[config.mk]
export PLATFORM = ihp-sg13g2
export DESIGN_NAME = divider_sweep_ctrl_flat
export DESIGN_NICKNAME = d
export VERILOG_FILES = /design/src/rtl/divider_sweep_ctrl_if.sv /design/src/rtl/divider_sweep_ctrl.sv /design/src/flat_wrapper.sv
export SDC_FILE = /design/constraint.sdc
export NUM_CORES = 1
export LEC_CHECK = 0
export BUFFER_PORTS_ARGS = -buffer_cell sg13g2_buf_2
export CAP_MARGIN = 20
export CORE_AREA = 18 18 122 125
export DETAILED_ROUTE_END_ITERATION = 16
export DIE_AREA = 0 0 140 143
export PLACE_DENSITY_LB_ADDON = 0.05
export SYNTH_ARGS = -nofsm -noshare
export SYNTH_HDL_FRONTEND = slang
export SYNTH_SLANG_ARGS = --single-unit
export TNS_END_PERCENT = 10
[constraint.sdc]
create_clock -name sysclk -period 2.1 [get_ports sysclk]
set_clock_uncertainty 0.1 [all_clocks]
set_input_delay 0.315 -clock sysclk [delete_from_list [all_inputs] [get_ports sysclk]]
set_output_delay 0.315 -clock sysclk [all_outputs]
set_load 0.01 [all_outputs]
[src/rtl/divider_sweep_ctrl_if.sv]
// Control/status bundle between the sweep sequencer and whatever drives it.
// master: the controller issuing start/stop and range configuration.
// slave : the divider_sweep_ctrl sequencer itself.
interface divider_sweep_ctrl_if #(
  parameter int unsigned SCALE_W = 6,
  parameter int unsigned DWELL_W = 8
) ();
  logic               start;
  logic               stop;
  logic               mode;
  logic [SCALE_W-1:0] scale_lo;
  logic [SCALE_W-1:0] scale_hi;
  logic [DWELL_W-1:0] dwell;
  logic [SCALE_W-1:0] scale_out;
  logic               busy;
  logic               step_pulse;
  logic               done;

  modport master (
    output start, stop, mode, scale_lo, scale_hi, dwell,
    input  scale_out, busy, step_pulse, done
  );

  modport slave (
    input  start, stop, mode, scale_lo, scale_hi, dwell,
    output scale_out, busy, step_pulse, done
  );
endinterface

[src/rtl/divider_sweep_ctrl.sv]
// divider_sweep_ctrl: steps Divider.Scale through [scale_lo, scale_hi],
// dwelling a programmed number of Slow_clk rising edges per value.
// mode 0 = single up-sweep ending in a done pulse; mode 1 = endless triangle.
// Optional macro DIVSWEEP_SETTLE_EN: discard the first tick after every
// scale change so the Divider can settle on its new Scale.
module divider_sweep_ctrl #(
  parameter int unsigned SCALE_W     = 6,
  parameter int unsigned DWELL_W     = 8,
  parameter int unsigned RESET_SCALE = 1
) (
  input  logic                 sysclk,
  input  logic                 reset,
  input  logic                 slow_clk_in,
  divider_sweep_ctrl_if.slave  bus
);

`ifdef DIVSWEEP_SETTLE_EN
  localparam bit SETTLE_EN = 1'b1;
`else
  localparam bit SETTLE_EN = 1'b0;
`endif

  localparam logic [SCALE_W-1:0] RST_SCALE = SCALE_W'(RESET_SCALE);

  typedef enum logic [2:0] {
    S_IDLE,
    S_LOAD,
    S_DWELL,
    S_STEP,
    S_DONE
  } state_t;

  state_t             state_q, state_n;
  logic               sync1_q, sync2_q, sync3_q, tick_q;
  logic [SCALE_W-1:0] scale_q, scale_n;
  logic [DWELL_W-1:0] cnt_q, cnt_n;
  logic               dir_up_q, dir_up_n;
  logic               settle_q, settle_n;
  logic               step_q, step_n;
  logic               load_cfg;
  logic [SCALE_W-1:0] lo_q, hi_q;
  logic [DWELL_W-1:0] dwell_q;
  logic               mode_q;
  logic [DWELL_W-1:0] eff_dwell;
  logic               dwell_hit;
  logic               degenerate;

  assign eff_dwell  = (dwell_q == '0) ? DWELL_W'(1) : dwell_q;
  assign dwell_hit  = ({1'b0, cnt_q} + 1'b1) == {1'b0, eff_dwell};
  assign degenerate = (lo_q >= hi_q);

  // Synchronise Slow_clk and register a one-cycle tick on its rising edge
  always_ff @(posedge sysclk or posedge reset) begin
    if (reset) begin
      sync1_q <= 1'b0;
      sync2_q <= 1'b0;
      sync3_q <= 1'b0;
      tick_q  <= 1'b0;
    end else begin
      sync1_q <= slow_clk_in;
      sync2_q <= sync1_q;
      sync3_q <= sync2_q;
      tick_q  <= sync2_q & ~sync3_q;
    end
  end

  // Sequencer state and datapath registers
  always_ff @(posedge sysclk or posedge reset) begin
    if (reset) begin
      state_q  <= S_IDLE;
      scale_q  <= RST_SCALE;
      cnt_q    <= '0;
      dir_up_q <= 1'b1;
      settle_q <= 1'b0;
      step_q   <= 1'b0;
    end else begin
      state_q  <= state_n;
      scale_q  <= scale_n;
      cnt_q    <= cnt_n;
      dir_up_q <= dir_up_n;
      settle_q <= settle_n;
      step_q   <= step_n;
    end
  end

  // Configuration captured once on start; ignored until the next IDLE
  always_ff @(posedge sysclk or posedge reset) begin
    if (reset) begin
      lo_q    <= '0;
      hi_q    <= '0;
      dwell_q <= '0;
      mode_q  <= 1'b0;
    end else if (load_cfg) begin
      lo_q    <= bus.scale_lo;
      hi_q    <= bus.scale_hi;
      dwell_q <= bus.dwell;
      mode_q  <= bus.mode;
    end
  end

  // Next-state, datapath update and stop override
  always_comb begin
    state_n  = state_q;
    scale_n  = scale_q;
    cnt_n    = cnt_q;
    dir_up_n = dir_up_q;
    settle_n = settle_q;
    step_n   = 1'b0;
    load_cfg = 1'b0;

    unique case (state_q)
      S_IDLE: begin
        if (bus.start && !bus.stop) begin
          load_cfg = 1'b1;
          state_n  = S_LOAD;
        end
      end
      S_LOAD: begin
        scale_n  = lo_q;
        cnt_n    = '0;
        dir_up_n = 1'b1;
        settle_n = SETTLE_EN && !degenerate;
        state_n  = S_DWELL;
      end
      S_DWELL: begin
        if (tick_q) begin
          if (settle_q) begin
            settle_n = 1'b0;
          end else if (dwell_hit) begin
            state_n = S_STEP;
          end else begin
            cnt_n = cnt_q + 1'b1;
          end
        end
      end
      S_STEP: begin
        cnt_n   = '0;
        state_n = S_DWELL;
        if (degenerate) begin
          if (!mode_q) state_n = S_DONE;
        end else if (dir_up_q) begin
          if (scale_q < hi_q) begin
            scale_n  = scale_q + 1'b1;
            step_n   = 1'b1;
            settle_n = SETTLE_EN;
          end else if (!mode_q) begin
            state_n = S_DONE;
          end else begin
            dir_up_n = 1'b0;
            scale_n  = scale_q - 1'b1;
            step_n   = 1'b1;
            settle_n = SETTLE_EN;
          end
        end else begin
          if (scale_q > lo_q) begin
            scale_n = scale_q - 1'b1;
          end else begin
            dir_up_n = 1'b1;
            scale_n  = scale_q + 1'b1;
          end
          step_n   = 1'b1;
          settle_n = SETTLE_EN;
        end
      end
      S_DONE: begin
        state_n = S_IDLE;
      end
      default: begin
        state_n = S_IDLE;
      end
    endcase

    // stop overrides everything decided above, including a pending step
    if (bus.stop && state_q != S_IDLE) begin
      state_n  = S_IDLE;
      scale_n  = scale_q;
      step_n   = 1'b0;
      settle_n = 1'b0;
    end
  end

  assign bus.scale_out  = scale_q;
  assign bus.busy       = (state_q != S_IDLE);
  assign bus.step_pulse = step_q;
  assign bus.done       = (state_q == S_DONE) && !bus.stop;

endmodule

[src/flat_wrapper.sv]
// flat-port wrapper written by rule: the top's interface ports become plain ports
module divider_sweep_ctrl_flat 
#(
  parameter int unsigned SCALE_W     = 6,
  parameter int unsigned DWELL_W     = 8,
  parameter int unsigned RESET_SCALE = 1
)
  (sysclk, reset, slow_clk_in, bus_start, bus_stop, bus_mode, bus_scale_lo, bus_scale_hi, bus_dwell, bus_scale_out, bus_busy, bus_step_pulse, bus_done);
  divider_sweep_ctrl_if #(.SCALE_W(SCALE_W), .DWELL_W(DWELL_W)) bus_i ();
  input  logic sysclk;
  input  logic reset;
  input  logic slow_clk_in;
  input wire logic [$bits(bus_i.start)-1:0] bus_start;
  input wire logic [$bits(bus_i.stop)-1:0] bus_stop;
  input wire logic [$bits(bus_i.mode)-1:0] bus_mode;
  input wire logic [$bits(bus_i.scale_lo)-1:0] bus_scale_lo;
  input wire logic [$bits(bus_i.scale_hi)-1:0] bus_scale_hi;
  input wire logic [$bits(bus_i.dwell)-1:0] bus_dwell;
  output wire logic [$bits(bus_i.scale_out)-1:0] bus_scale_out;
  output wire logic [$bits(bus_i.busy)-1:0] bus_busy;
  output wire logic [$bits(bus_i.step_pulse)-1:0] bus_step_pulse;
  output wire logic [$bits(bus_i.done)-1:0] bus_done;
  assign bus_i.start = bus_start;
  assign bus_i.stop = bus_stop;
  assign bus_i.mode = bus_mode;
  assign bus_i.scale_lo = bus_scale_lo;
  assign bus_i.scale_hi = bus_scale_hi;
  assign bus_i.dwell = bus_dwell;
  assign bus_scale_out = bus_i.scale_out;
  assign bus_busy = bus_i.busy;
  assign bus_step_pulse = bus_i.step_pulse;
  assign bus_done = bus_i.done;
  divider_sweep_ctrl #(.SCALE_W(SCALE_W), .DWELL_W(DWELL_W), .RESET_SCALE(RESET_SCALE)) u_core (.sysclk(sysclk), .reset(reset), .slow_clk_in(slow_clk_in), .bus(bus_i));
endmodule
==> results of run 1 <==
==> metrics by stage <==
stage	std cells	util (%)
final	357	48.4
after CTS	357	48.4
after floorplan	300	-
after global placement	344	47.0
after global routing	357	48.4
after detailed placement	344	47.0
==> cells in the mapped netlist (7+ instances only) <==
cell type,count
nand2_1,20
nor4_1,16
nand2b_1,13
mux2_1,30
o21ai_1,18
a21oi_1,7
dfrbpq_1,44
nor3_1,7
inv_1,26
a22oi_1,15
nand3_1,18
nor2b_1,16
nor2_1,20
==> flip-flops by register name (all words and copies together) (netlist names), 3 cells and up <==
name and flops:
u_core.cnt_q 8, u_core.dwell_q 8, u_core.bus.scale_out 6, u_core.hi_q 6, u_core.lo_q 6, u_core.state_q 3
==> critical path: stages, from the launching register on <==
cell and delay [ps]:
dfrbpq_1 250, nand3_1 230, nor3_2 210, or4_1 160, nand3_1 70, o21ai_1 310, buf_1 190, nand3_1 90
a22oi_1 90
==> worst paths after layout <==
check	depth (start not counted)	from	slack (ps)	endpoint
max	8	u_core.cnt_q[0]$_DFFE_PP0P_	270	u_core.cnt_q[5]$_DFFE_PP0P_
min	1	slow_clk_in	80	u_core.sync1_q$_DFF_PP0_
min reg2reg	0	u_core.sync1_q$_DFF_PP0_	100	u_core.sync2_q$_DFF_PP0_
min in group asynchronous	2	reset	320	u_core.mode_q$_DFFE_PP0P_
max reg2reg	8	u_core.cnt_q[0]$_DFFE_PP0P_	270	u_core.cnt_q[5]$_DFFE_PP0P_
max in group asynchronous	4	reset	1080	u_core.lo_q[1]$_DFFE_PP0P_
==> power by group <==
part	internal (mW)	switching [mW]
Clock	0.163	0.195
Combinational	0.356	0.329
Sequential	1.34	0.132
==> area by class of cell <==
type / instances / area share, %
clock buffer: 9 / 2.46
clock inverter: 4 / 0.410
inverter: 26 / 2.67
multi-input combinational: 219 / 45.2
sequential: 44 / 40.6
timing repair buffer: 55 / 8.68
==> per-layer routing <==
metal,vias to the layer above,track usage [%],share of wire (%)
Metal1,1215,-,-
Metal2,1048,16.4,53
Metal3,25,10.0,46
Metal4,0,0,1.2
Metal5,-,0,0
==> logic make-up after synthesis <==
kind of cell    after synthesis  synth area share [%]
mux                          30                  11.3
simple gates                134                  26.0
flops                        44                  44.8
buf+inv                      37                  5.50
compound gates               49                  10.7
xor+xnor                      6                  1.81
==> flow_metrics.tcl, run 1 <==
set metrics [dict create \
    coreArea_um2 11000 \
    dp_hpwl_um 6930 \
    crit_type "register to register" \
    wl_um 8810 \
    netlist_top_cells_area "dfrbpq_1, mux2_1, nor4_1" \
    drive_gt1_share_pct 13.2 \
    synth-main-ff-cell "dfrbpq_1" \
    cts_num_sinks 44 \
    die_w_um 140 \
    root_buffer "buf_4" \
    dieArea_um2 20000 \
    yosysSeqAreaShare_pct 44.8 \
    end_kind "register" \
    syn_avg_cell_area_um2 16.1 \
    drt-initial-drc-count 114 \
    ctsHoldBuffers 0 \
    cts_inserted_buffers 9 \
    ir_drop_v 0.00379 \
    tightest_slew_ps 359 \
    nWellTaps 0 \
    grtUsageTotal_pct 6.39 \
    status "finished, final reports clean" \
    final-seq-area_um2 2160 \
    final_common_cell "dfrbpq_1" \
    grt_overflow 0 \
    viasPerCell 6.41 \
    synth_top_area_cell "dfrbpq_1" \
    power.density_nw_per_um2 473 \
    clock_path_buffers 2 \
    clk_pin_slew_ps 50 \
    required_ps 2100 \
    final_cell_mix "dfrbpq_1, buf_2, inv_1, mux2_1, buf_1" \
    hp-class "primary input to register" \
    drt_first_pass_iters 4 \
    cts-htree-levels 3 \
    detail-route-antenna-nets 0 \
    route.metal4.wl_um 108 \
    hold_viol_final 0 \
    synth_cell_type_count 32 \
    post-place-ws_ps 282 \
    yosys.area.top_type_share_pct 44.8 \
    finalInstanceArea_um2 5310 \
    synth-seq-cells 44 \
    fillers 668 \
    grt_max_degree 9 \
    slew-limit-headroom_pct 85.7 \
    grt_antenna_before_repair 0 \
    critPathLaunchType "register" \
    rows 28 \
    cts_tree "done" \
    place_congestion 0.468 \
    nets 381 \
    ys_warn_count 1 \
    min_period_ps 1830 \
    p_leak_nw 373 \
    drc 0 \
    finalCritPeriodShare_pct 87.2 \
    critPathArrivalTime_ps 1830 \
    synthToLayoutAreaGrowth_pct 10.2 \
    synth_cells 300 \
    syn_area_um2 4820 \
    setup_viol 0 \
    cts_setup_buffers 0 \
    max_freq_mhz 546 \
    finalSetupTns_ps 0 \
    wire_per_inst_um 24.7 \
    multi_input_area_um2 2400 \
    place_area_um2 5150 \
    wl_metal3_um 4070 \
    setup_ws_ps 270 \
    start_util_pct 43.9 \
    rsz0062_at_grt "false" \
    syn-num-nets 326 \
    die_h_um 143 \
    ios 35 \
    drv_fanout 0 \
    power_mw 2.51 \
    whs_ps 75.2 \
    cap_viol_max_count 0 \
    grt_pass1_wl_um 14500 \
    ctsResizeCount 0 \
    vias 2288 \
    port_buffers 34 \
    slew_viol_final 0 \
    antenna_cells 0 \
    clock_latency_ps 230 \
    grt_pass1_vias 2345 \
    wl_metal2_um 4640 \
    path_max_fanout 7 \
]
Power figures use the tool's default switching activity.
==> inputs of run 2 (changes only) <==
--- a/config.mk
+++ b/config.mk
@@ -7,9 +7,9 @@
 export LEC_CHECK = 0
 export BUFFER_PORTS_ARGS = -buffer_cell sg13g2_buf_2
 export CAP_MARGIN = 20
-export CORE_AREA = 18 18 122 125
+export CORE_AREA = 18 18 103 148
 export DETAILED_ROUTE_END_ITERATION = 16
-export DIE_AREA = 0 0 140 143
+export DIE_AREA = 0 0 121 166
 export PLACE_DENSITY_LB_ADDON = 0.05
 export SYNTH_ARGS = -nofsm -noshare
 export SYNTH_HDL_FRONTEND = slang
==> run 2 against run 1 <==
  * Highest routed layer unchanged
  * Wire length increased by 7.9%
  * Non-clock buffer count is the same
  * Combinational power about the same
  * Sequential power hardly changed
  * Worst hold slack got worse by 8.1 ps
==> flow_metrics.tcl, run 2 (same netlist as run 1, synthesis figures left out) <==
set metrics [dict create \
    status "finished, final reports clean" \
    cap_viol_max_count 0 \
    critPathLaunchType "register" \
    viasPerCell 6.50 \
    crit_type "register to register" \
    p_sw_share_pct 26.2 \
    clk_pin_slew_ps 50 \
    hold_viol_final 0 \
    fillers 652 \
    grtUsageTotal_pct 6.74 \
    max_freq_mhz 553 \
    slew-limit-headroom_pct 83.0 \
    port_buffers 34 \
    ctsResizeCount 0 \
    slew_viol_final 0 \
    power.density_nw_per_um2 474 \
    synthToLayoutAreaGrowth_pct 10.2 \
    grt_antenna_before_repair 0 \
    setup_viol 0 \
    drc 0 \
    nets 381 \
    finalCritPeriodShare_pct 86.1 \
    drv_fanout 0 \
    finalSetupTns_ps 0 \
    start_util_pct 44.4 \
    cts_tree "done" \
    antenna_cells 0 \
    die_h_um 166 \
    ir_drop_v 0.00397 \
    grt_max_degree 9 \
    critPathArrivalTime_ps 1820 \
    grt_overflow 0 \
    rsz0062_at_grt "false" \
    route.metal4.wl_um 404 \
    drt_first_pass_iters 4 \
    wl_metal3_um 3160 \
    p_leak_nw 369 \
    grt_pass1_wl_um 15000 \
    end_kind "register" \
    ctsHoldBuffers 0 \
    min_period_ps 1810 \
    clock_path_buffers 2 \
    tightest_slew_ps 427 \
    cts_inserted_buffers 9 \
    vias 2322 \
    hp-class "primary input to register" \
    drt-initial-drc-count 117 \
    wire_per_inst_um 26.6 \
    detail-route-antenna-nets 0 \
    dp_hpwl_um 7430 \
    path_max_fanout 8 \
    cts_num_sinks 44 \
    die_w_um 121 \
    power_frac_comb_pct 27.3 \
    root_buffer "buf_4" \
    coreArea_um2 10900 \
    rows 34 \
    p_int_mw 1.86 \
    dieArea_um2 20100 \
    cts-htree-levels 3 \
    drive_gt1_share_pct 13.4 \
    final_cell_mix "dfrbpq_1, buf_2, inv_1, mux2_1" \
    p_switching_mw 0.659 \
    required_ps 2110 \
    wl_um 9510 \
    grt_pass1_vias 2288 \
    power_frac_clock_pct 14.1 \
    instances_no_fill 357 \
    seq_power_share_pct 58.6 \
    dp.cells 344 \
    final_common_cell "dfrbpq_1" \
    cts_setup_buffers 0 \
    reg_top3 "u_core.cnt_q: 8 flops, u_core.dwell_q: 8 flops" \
    clock_latency_ps 230 \
    ios 35 \
    nWellTaps 0 \
    wl_metal2_um 5950 \
    place_congestion 0.457 \
]
## run 2: cell types whose count changed in the layout (fill, tap and decap cells not counted)
cell,previous run,this run
buf_1,21,20
buf_2,34,35
## run 2: worst max-delay path, stage by stage (launching register included)
cell and delay [ps]:
dfrbpq_1 250, nand3_1 230, nor3_2 220, or4_1 160, nand3_1 80, o21ai_1 300
a21o_2 270, a22oi_1 70
## run 2: area by class of cell
| cell class | count | area (µm²) | area share [%] |
|---|---|---|---|
| clock buffer | 9 | 131 | 2.46 |
| sequential | 44 | 2160 | 40.6 |
| inverter | 26 | 142 | 2.67 |
| timing repair buffer | 55 | 463 | 8.71 |
| clock inverter | 4 | 21.8 | 0.410 |
| multi-input combinational | 219 | 2400 | 45.1 |
## run 2: path summary, 6_finish.rpt
path                                               end                        start  depth (start not counted)  slack (ps)
max in group asynchronous  u_core.cnt_q[1]$_DFFE_PP0P_                        reset                          4        1060
setup / recovery           u_core.cnt_q[5]$_DFFE_PP0P_  u_core.cnt_q[0]$_DFFE_PP0P_                          7         290
setup reg to reg           u_core.cnt_q[5]$_DFFE_PP0P_  u_core.cnt_q[0]$_DFFE_PP0P_                          7         290
hold reg to reg               u_core.sync2_q$_DFF_PP0_     u_core.sync1_q$_DFF_PP0_                          0         100
hold / removal                u_core.sync1_q$_DFF_PP0_                  slow_clk_in                          1          70
min in group asynchronous  u_core.dir_up_q$_DFFE_PP1P_                        reset                          2         310
## run 2: power by group through the flow
stage | Clock (mW) | Sequential (mW) | Combinational (mW)
6_report | 0.355 | 1.47 | 0.687
3_3_place_gp | 0 | 1.49 | 0.679
5_1_grt | 0.393 | 1.50 | 0.761
3_5_place_dp | 0 | 1.49 | 0.682
2_1_floorplan | 0 | 1.44 | 0.539
4_1_cts | 0.363 | 1.48 | 0.686
## run 2: through the flow
stage / hold slack [ps] / setup WS (ps) / area (µm²) / util (%) / total power, mW
4_1_cts: 56.8 / 307 / 5310 / 48.9 / 2.53
2_1_floorplan: 83.6 / 633 / 4820 / - / 1.98
5_1_grt: 40.6 / 150 / 5310 / 48.9 / 2.65
3_5_place_dp: 93.0 / 329 / 5160 / 47.5 / 2.17
3_3_place_gp: 84.3 / 356 / 5160 / 47.5 / 2.17
6_report: 67.2 / 292 / 5310 / 48.9 / 2.51
## run 2: layer usage
layer / up-vias / global-route usage, % / share of wire, %
Metal1: 1215 / - / -
Metal2: 1045 / 19.5 / 63
Metal3: 62 / 8.39 / 33
Metal4: 0 / 0.158 / 4.2
Metal5: - / 0 / 0
==> inputs of run 3 (changes only) <==
--- a/config.mk
+++ b/config.mk
@@ -7,9 +7,9 @@
 export LEC_CHECK = 0
 export BUFFER_PORTS_ARGS = -buffer_cell sg13g2_buf_2
 export CAP_MARGIN = 20
-export CORE_AREA = 18 18 103 148
+export CORE_AREA = 18 18 111 137
 export DETAILED_ROUTE_END_ITERATION = 16
-export DIE_AREA = 0 0 121 166
+export DIE_AREA = 0 0 129 155
 export PLACE_DENSITY_LB_ADDON = 0.05
 export SYNTH_ARGS = -nofsm -noshare
 export SYNTH_HDL_FRONTEND = slang
==> run 3 against run 2 <==
  * Flip-flop and latch count stayed put
  * Sequential power hardly changed
  * Critical endpoint is now u_core.cnt_q[1]$_DFFE_PP0P_
  * Clock power hardly changed
  * Largest cell class unchanged
  * Largest power group unchanged
==> flow_metrics.tcl, run 3 (same netlist as run 1, synthesis figures left out) <==
set metrics [dict create \
    status "finished, final reports clean" \
    critPathLaunchType "register" \
    r2r_start "u_core.cnt_q[0]$_DFFE_PP0P_" \
    cts_tree "done" \
    finalCritPeriodShare_pct 83.0 \
    grt_overflow 0 \
    final_cell_mix "dfrbpq_1, buf_2, inv_1, mux2_1, buf_1" \
    rows 31 \
    drive_gt1_share_pct 13.4 \
    drt_first_pass_iters 4 \
    wl_um 9470 \
    min_period_ps 1740 \
    detail-route-antenna-nets 0 \
    die_w_um 129 \
    wire_per_inst_um 26.4 \
    ir_drop_v 0.00687 \
    wl_metal3_um 3330 \
    cap_viol_max_count 0 \
    dp_hpwl_um 7360 \
    antenna_cells 0 \
    worstPathCellList "nand3_1 -> nor3_2 -> buf_1 -> nand3_1 -> nand3_1 -> o21ai_1 -> a21o_2 -> o21ai_1" \
    setup_viol 0 \
    max_freq_mhz 574 \
    dp.cells 346 \
    fillers 652 \
    slew_viol_final 0 \
    metal3_usage_pct 8.96 \
    finalSetupTns_ps 0 \
    cts-htree-levels 3 \
    metal4_usage_pct 0 \
    viasPerCell 6.65 \
    ctsHoldBuffers 0 \
    cts_setup_buffers 0 \
    drc 0 \
    required_ps 2090 \
    path_max_fanout 8 \
    clk_pin_slew_ps 40 \
    crit_type "register to register" \
    drv_fanout 0 \
    nWellTaps 0 \
    clock_latency_ps 230 \
    drt-initial-drc-count 134 \
    hp-class "primary input to register" \
    critPathArrivalTime_ps 1740 \
    top_usage_layer "Metal2" \
    reg_top3 "u_core.cnt_q: 8 flops, u_core.dwell_q: 8 flops" \
    end_kind "register" \
    multi_input_area_um2 2400 \
    wl_metal2_um 5730 \
    start_util_pct 44.4 \
    hold_start "slow_clk_in" \
    coreArea_um2 10900 \
    critPathBufInv 1 \
    finalInstanceArea_um2 5320 \
    port_buffers 34 \
    ios 35 \
    crit_family "simple AND/OR/NAND/NOR gates" \
    grt_pass1_vias 2334 \
    clock_path_buffers 2 \
    crit_start "u_core.cnt_q[0]$_DFFE_PP0P_" \
    hold_viol_final 0 \
    grtUsageTotal_pct 6.88 \
    instances_no_fill 359 \
    p_leak_nw 367 \
    dieArea_um2 20000 \
    grt_antenna_before_repair 0 \
    synthToLayoutAreaGrowth_pct 10.5 \
    nets 383 \
    place_area_um2 5170 \
    grt_pass1_wl_um 15100 \
    slew-limit-headroom_pct 85.5 \
    vias 2386 \
    place_congestion 0.467 \
    power.density_nw_per_um2 472 \
    tightest_slew_ps 363 \
    slowest_stage "dfrbpq_1" \
    grt_max_degree 9 \
    rsz0062_at_grt "false" \
    worst_path_most_repeated_cell "nand3_1" \
    ctsResizeCount 0 \
    final_common_cell "dfrbpq_1" \
    root_buffer "buf_4" \
    die_h_um 155 \
    cts_inserted_buffers 9 \
    route.metal4.wl_um 402 \
    critPathMaxStageDelay_ps 260 \
    grtUsagemetal2_pct 19.7 \
    cts_num_sinks 44 \
    final-seq-area_um2 2160 \
]
-- run 3: routing by layer --
| layer | part of all wire [%] | up-vias |
|---|---|---|
| Metal1 | - | 1225 |
| Metal2 | 61 | 1085 |
| Metal3 | 35 | 76 |
| Metal4 | 4.2 | 0 |
| Metal5 | 0 | - |
-- run 3: final timing paths --
kind                            slack, ps                     endpoint  depth (start not counted)
worst max-delay path                  360  u_core.cnt_q[1]$_DFFE_PP0P_                          8
worst min-delay path                   70     u_core.sync1_q$_DFF_PP0_                          1
min in group asynchronous             250   u_core.hi_q[3]$_DFFE_PP0P_                          2
max in group asynchronous            1080  u_core.cnt_q[1]$_DFFE_PP0P_                          4
worst max register to register        360  u_core.cnt_q[1]$_DFFE_PP0P_                          8
worst min register to register        100     u_core.sync2_q$_DFF_PP0_                          0
-- run 3: report_power, final --
group	internal (mW)	switching, mW
registers	1.34	0.136
logic	0.357	0.334
clock network	0.163	0.188
-- run 3: area by class of cell --
| type | count | share of cell area, % |
|---|---|---|
| timing repair buffer | 57 | 8.96 |
| inverter | 26 | 2.66 |
| clock buffer | 9 | 2.45 |
| sequential | 44 | 40.5 |
| multi-input combinational | 219 | 45.0 |
| clock inverter | 4 | 0.409 |
-- run 3: through the flow --
stage / hold WS (ps) / util [%] / power (mW) / worst slack [ps]
2_1_floorplan: 83.6 / - / 1.98 / 633
3_3_place_gp: 84.6 / 47.6 / 2.18 / 403
3_5_place_dp: 88.3 / 47.6 / 2.17 / 356
4_1_cts: 52.0 / 49.0 / 2.53 / 317
5_1_grt: 31.1 / 49.0 / 2.65 / 131
6_report: 71.0 / 49.0 / 2.51 / 357
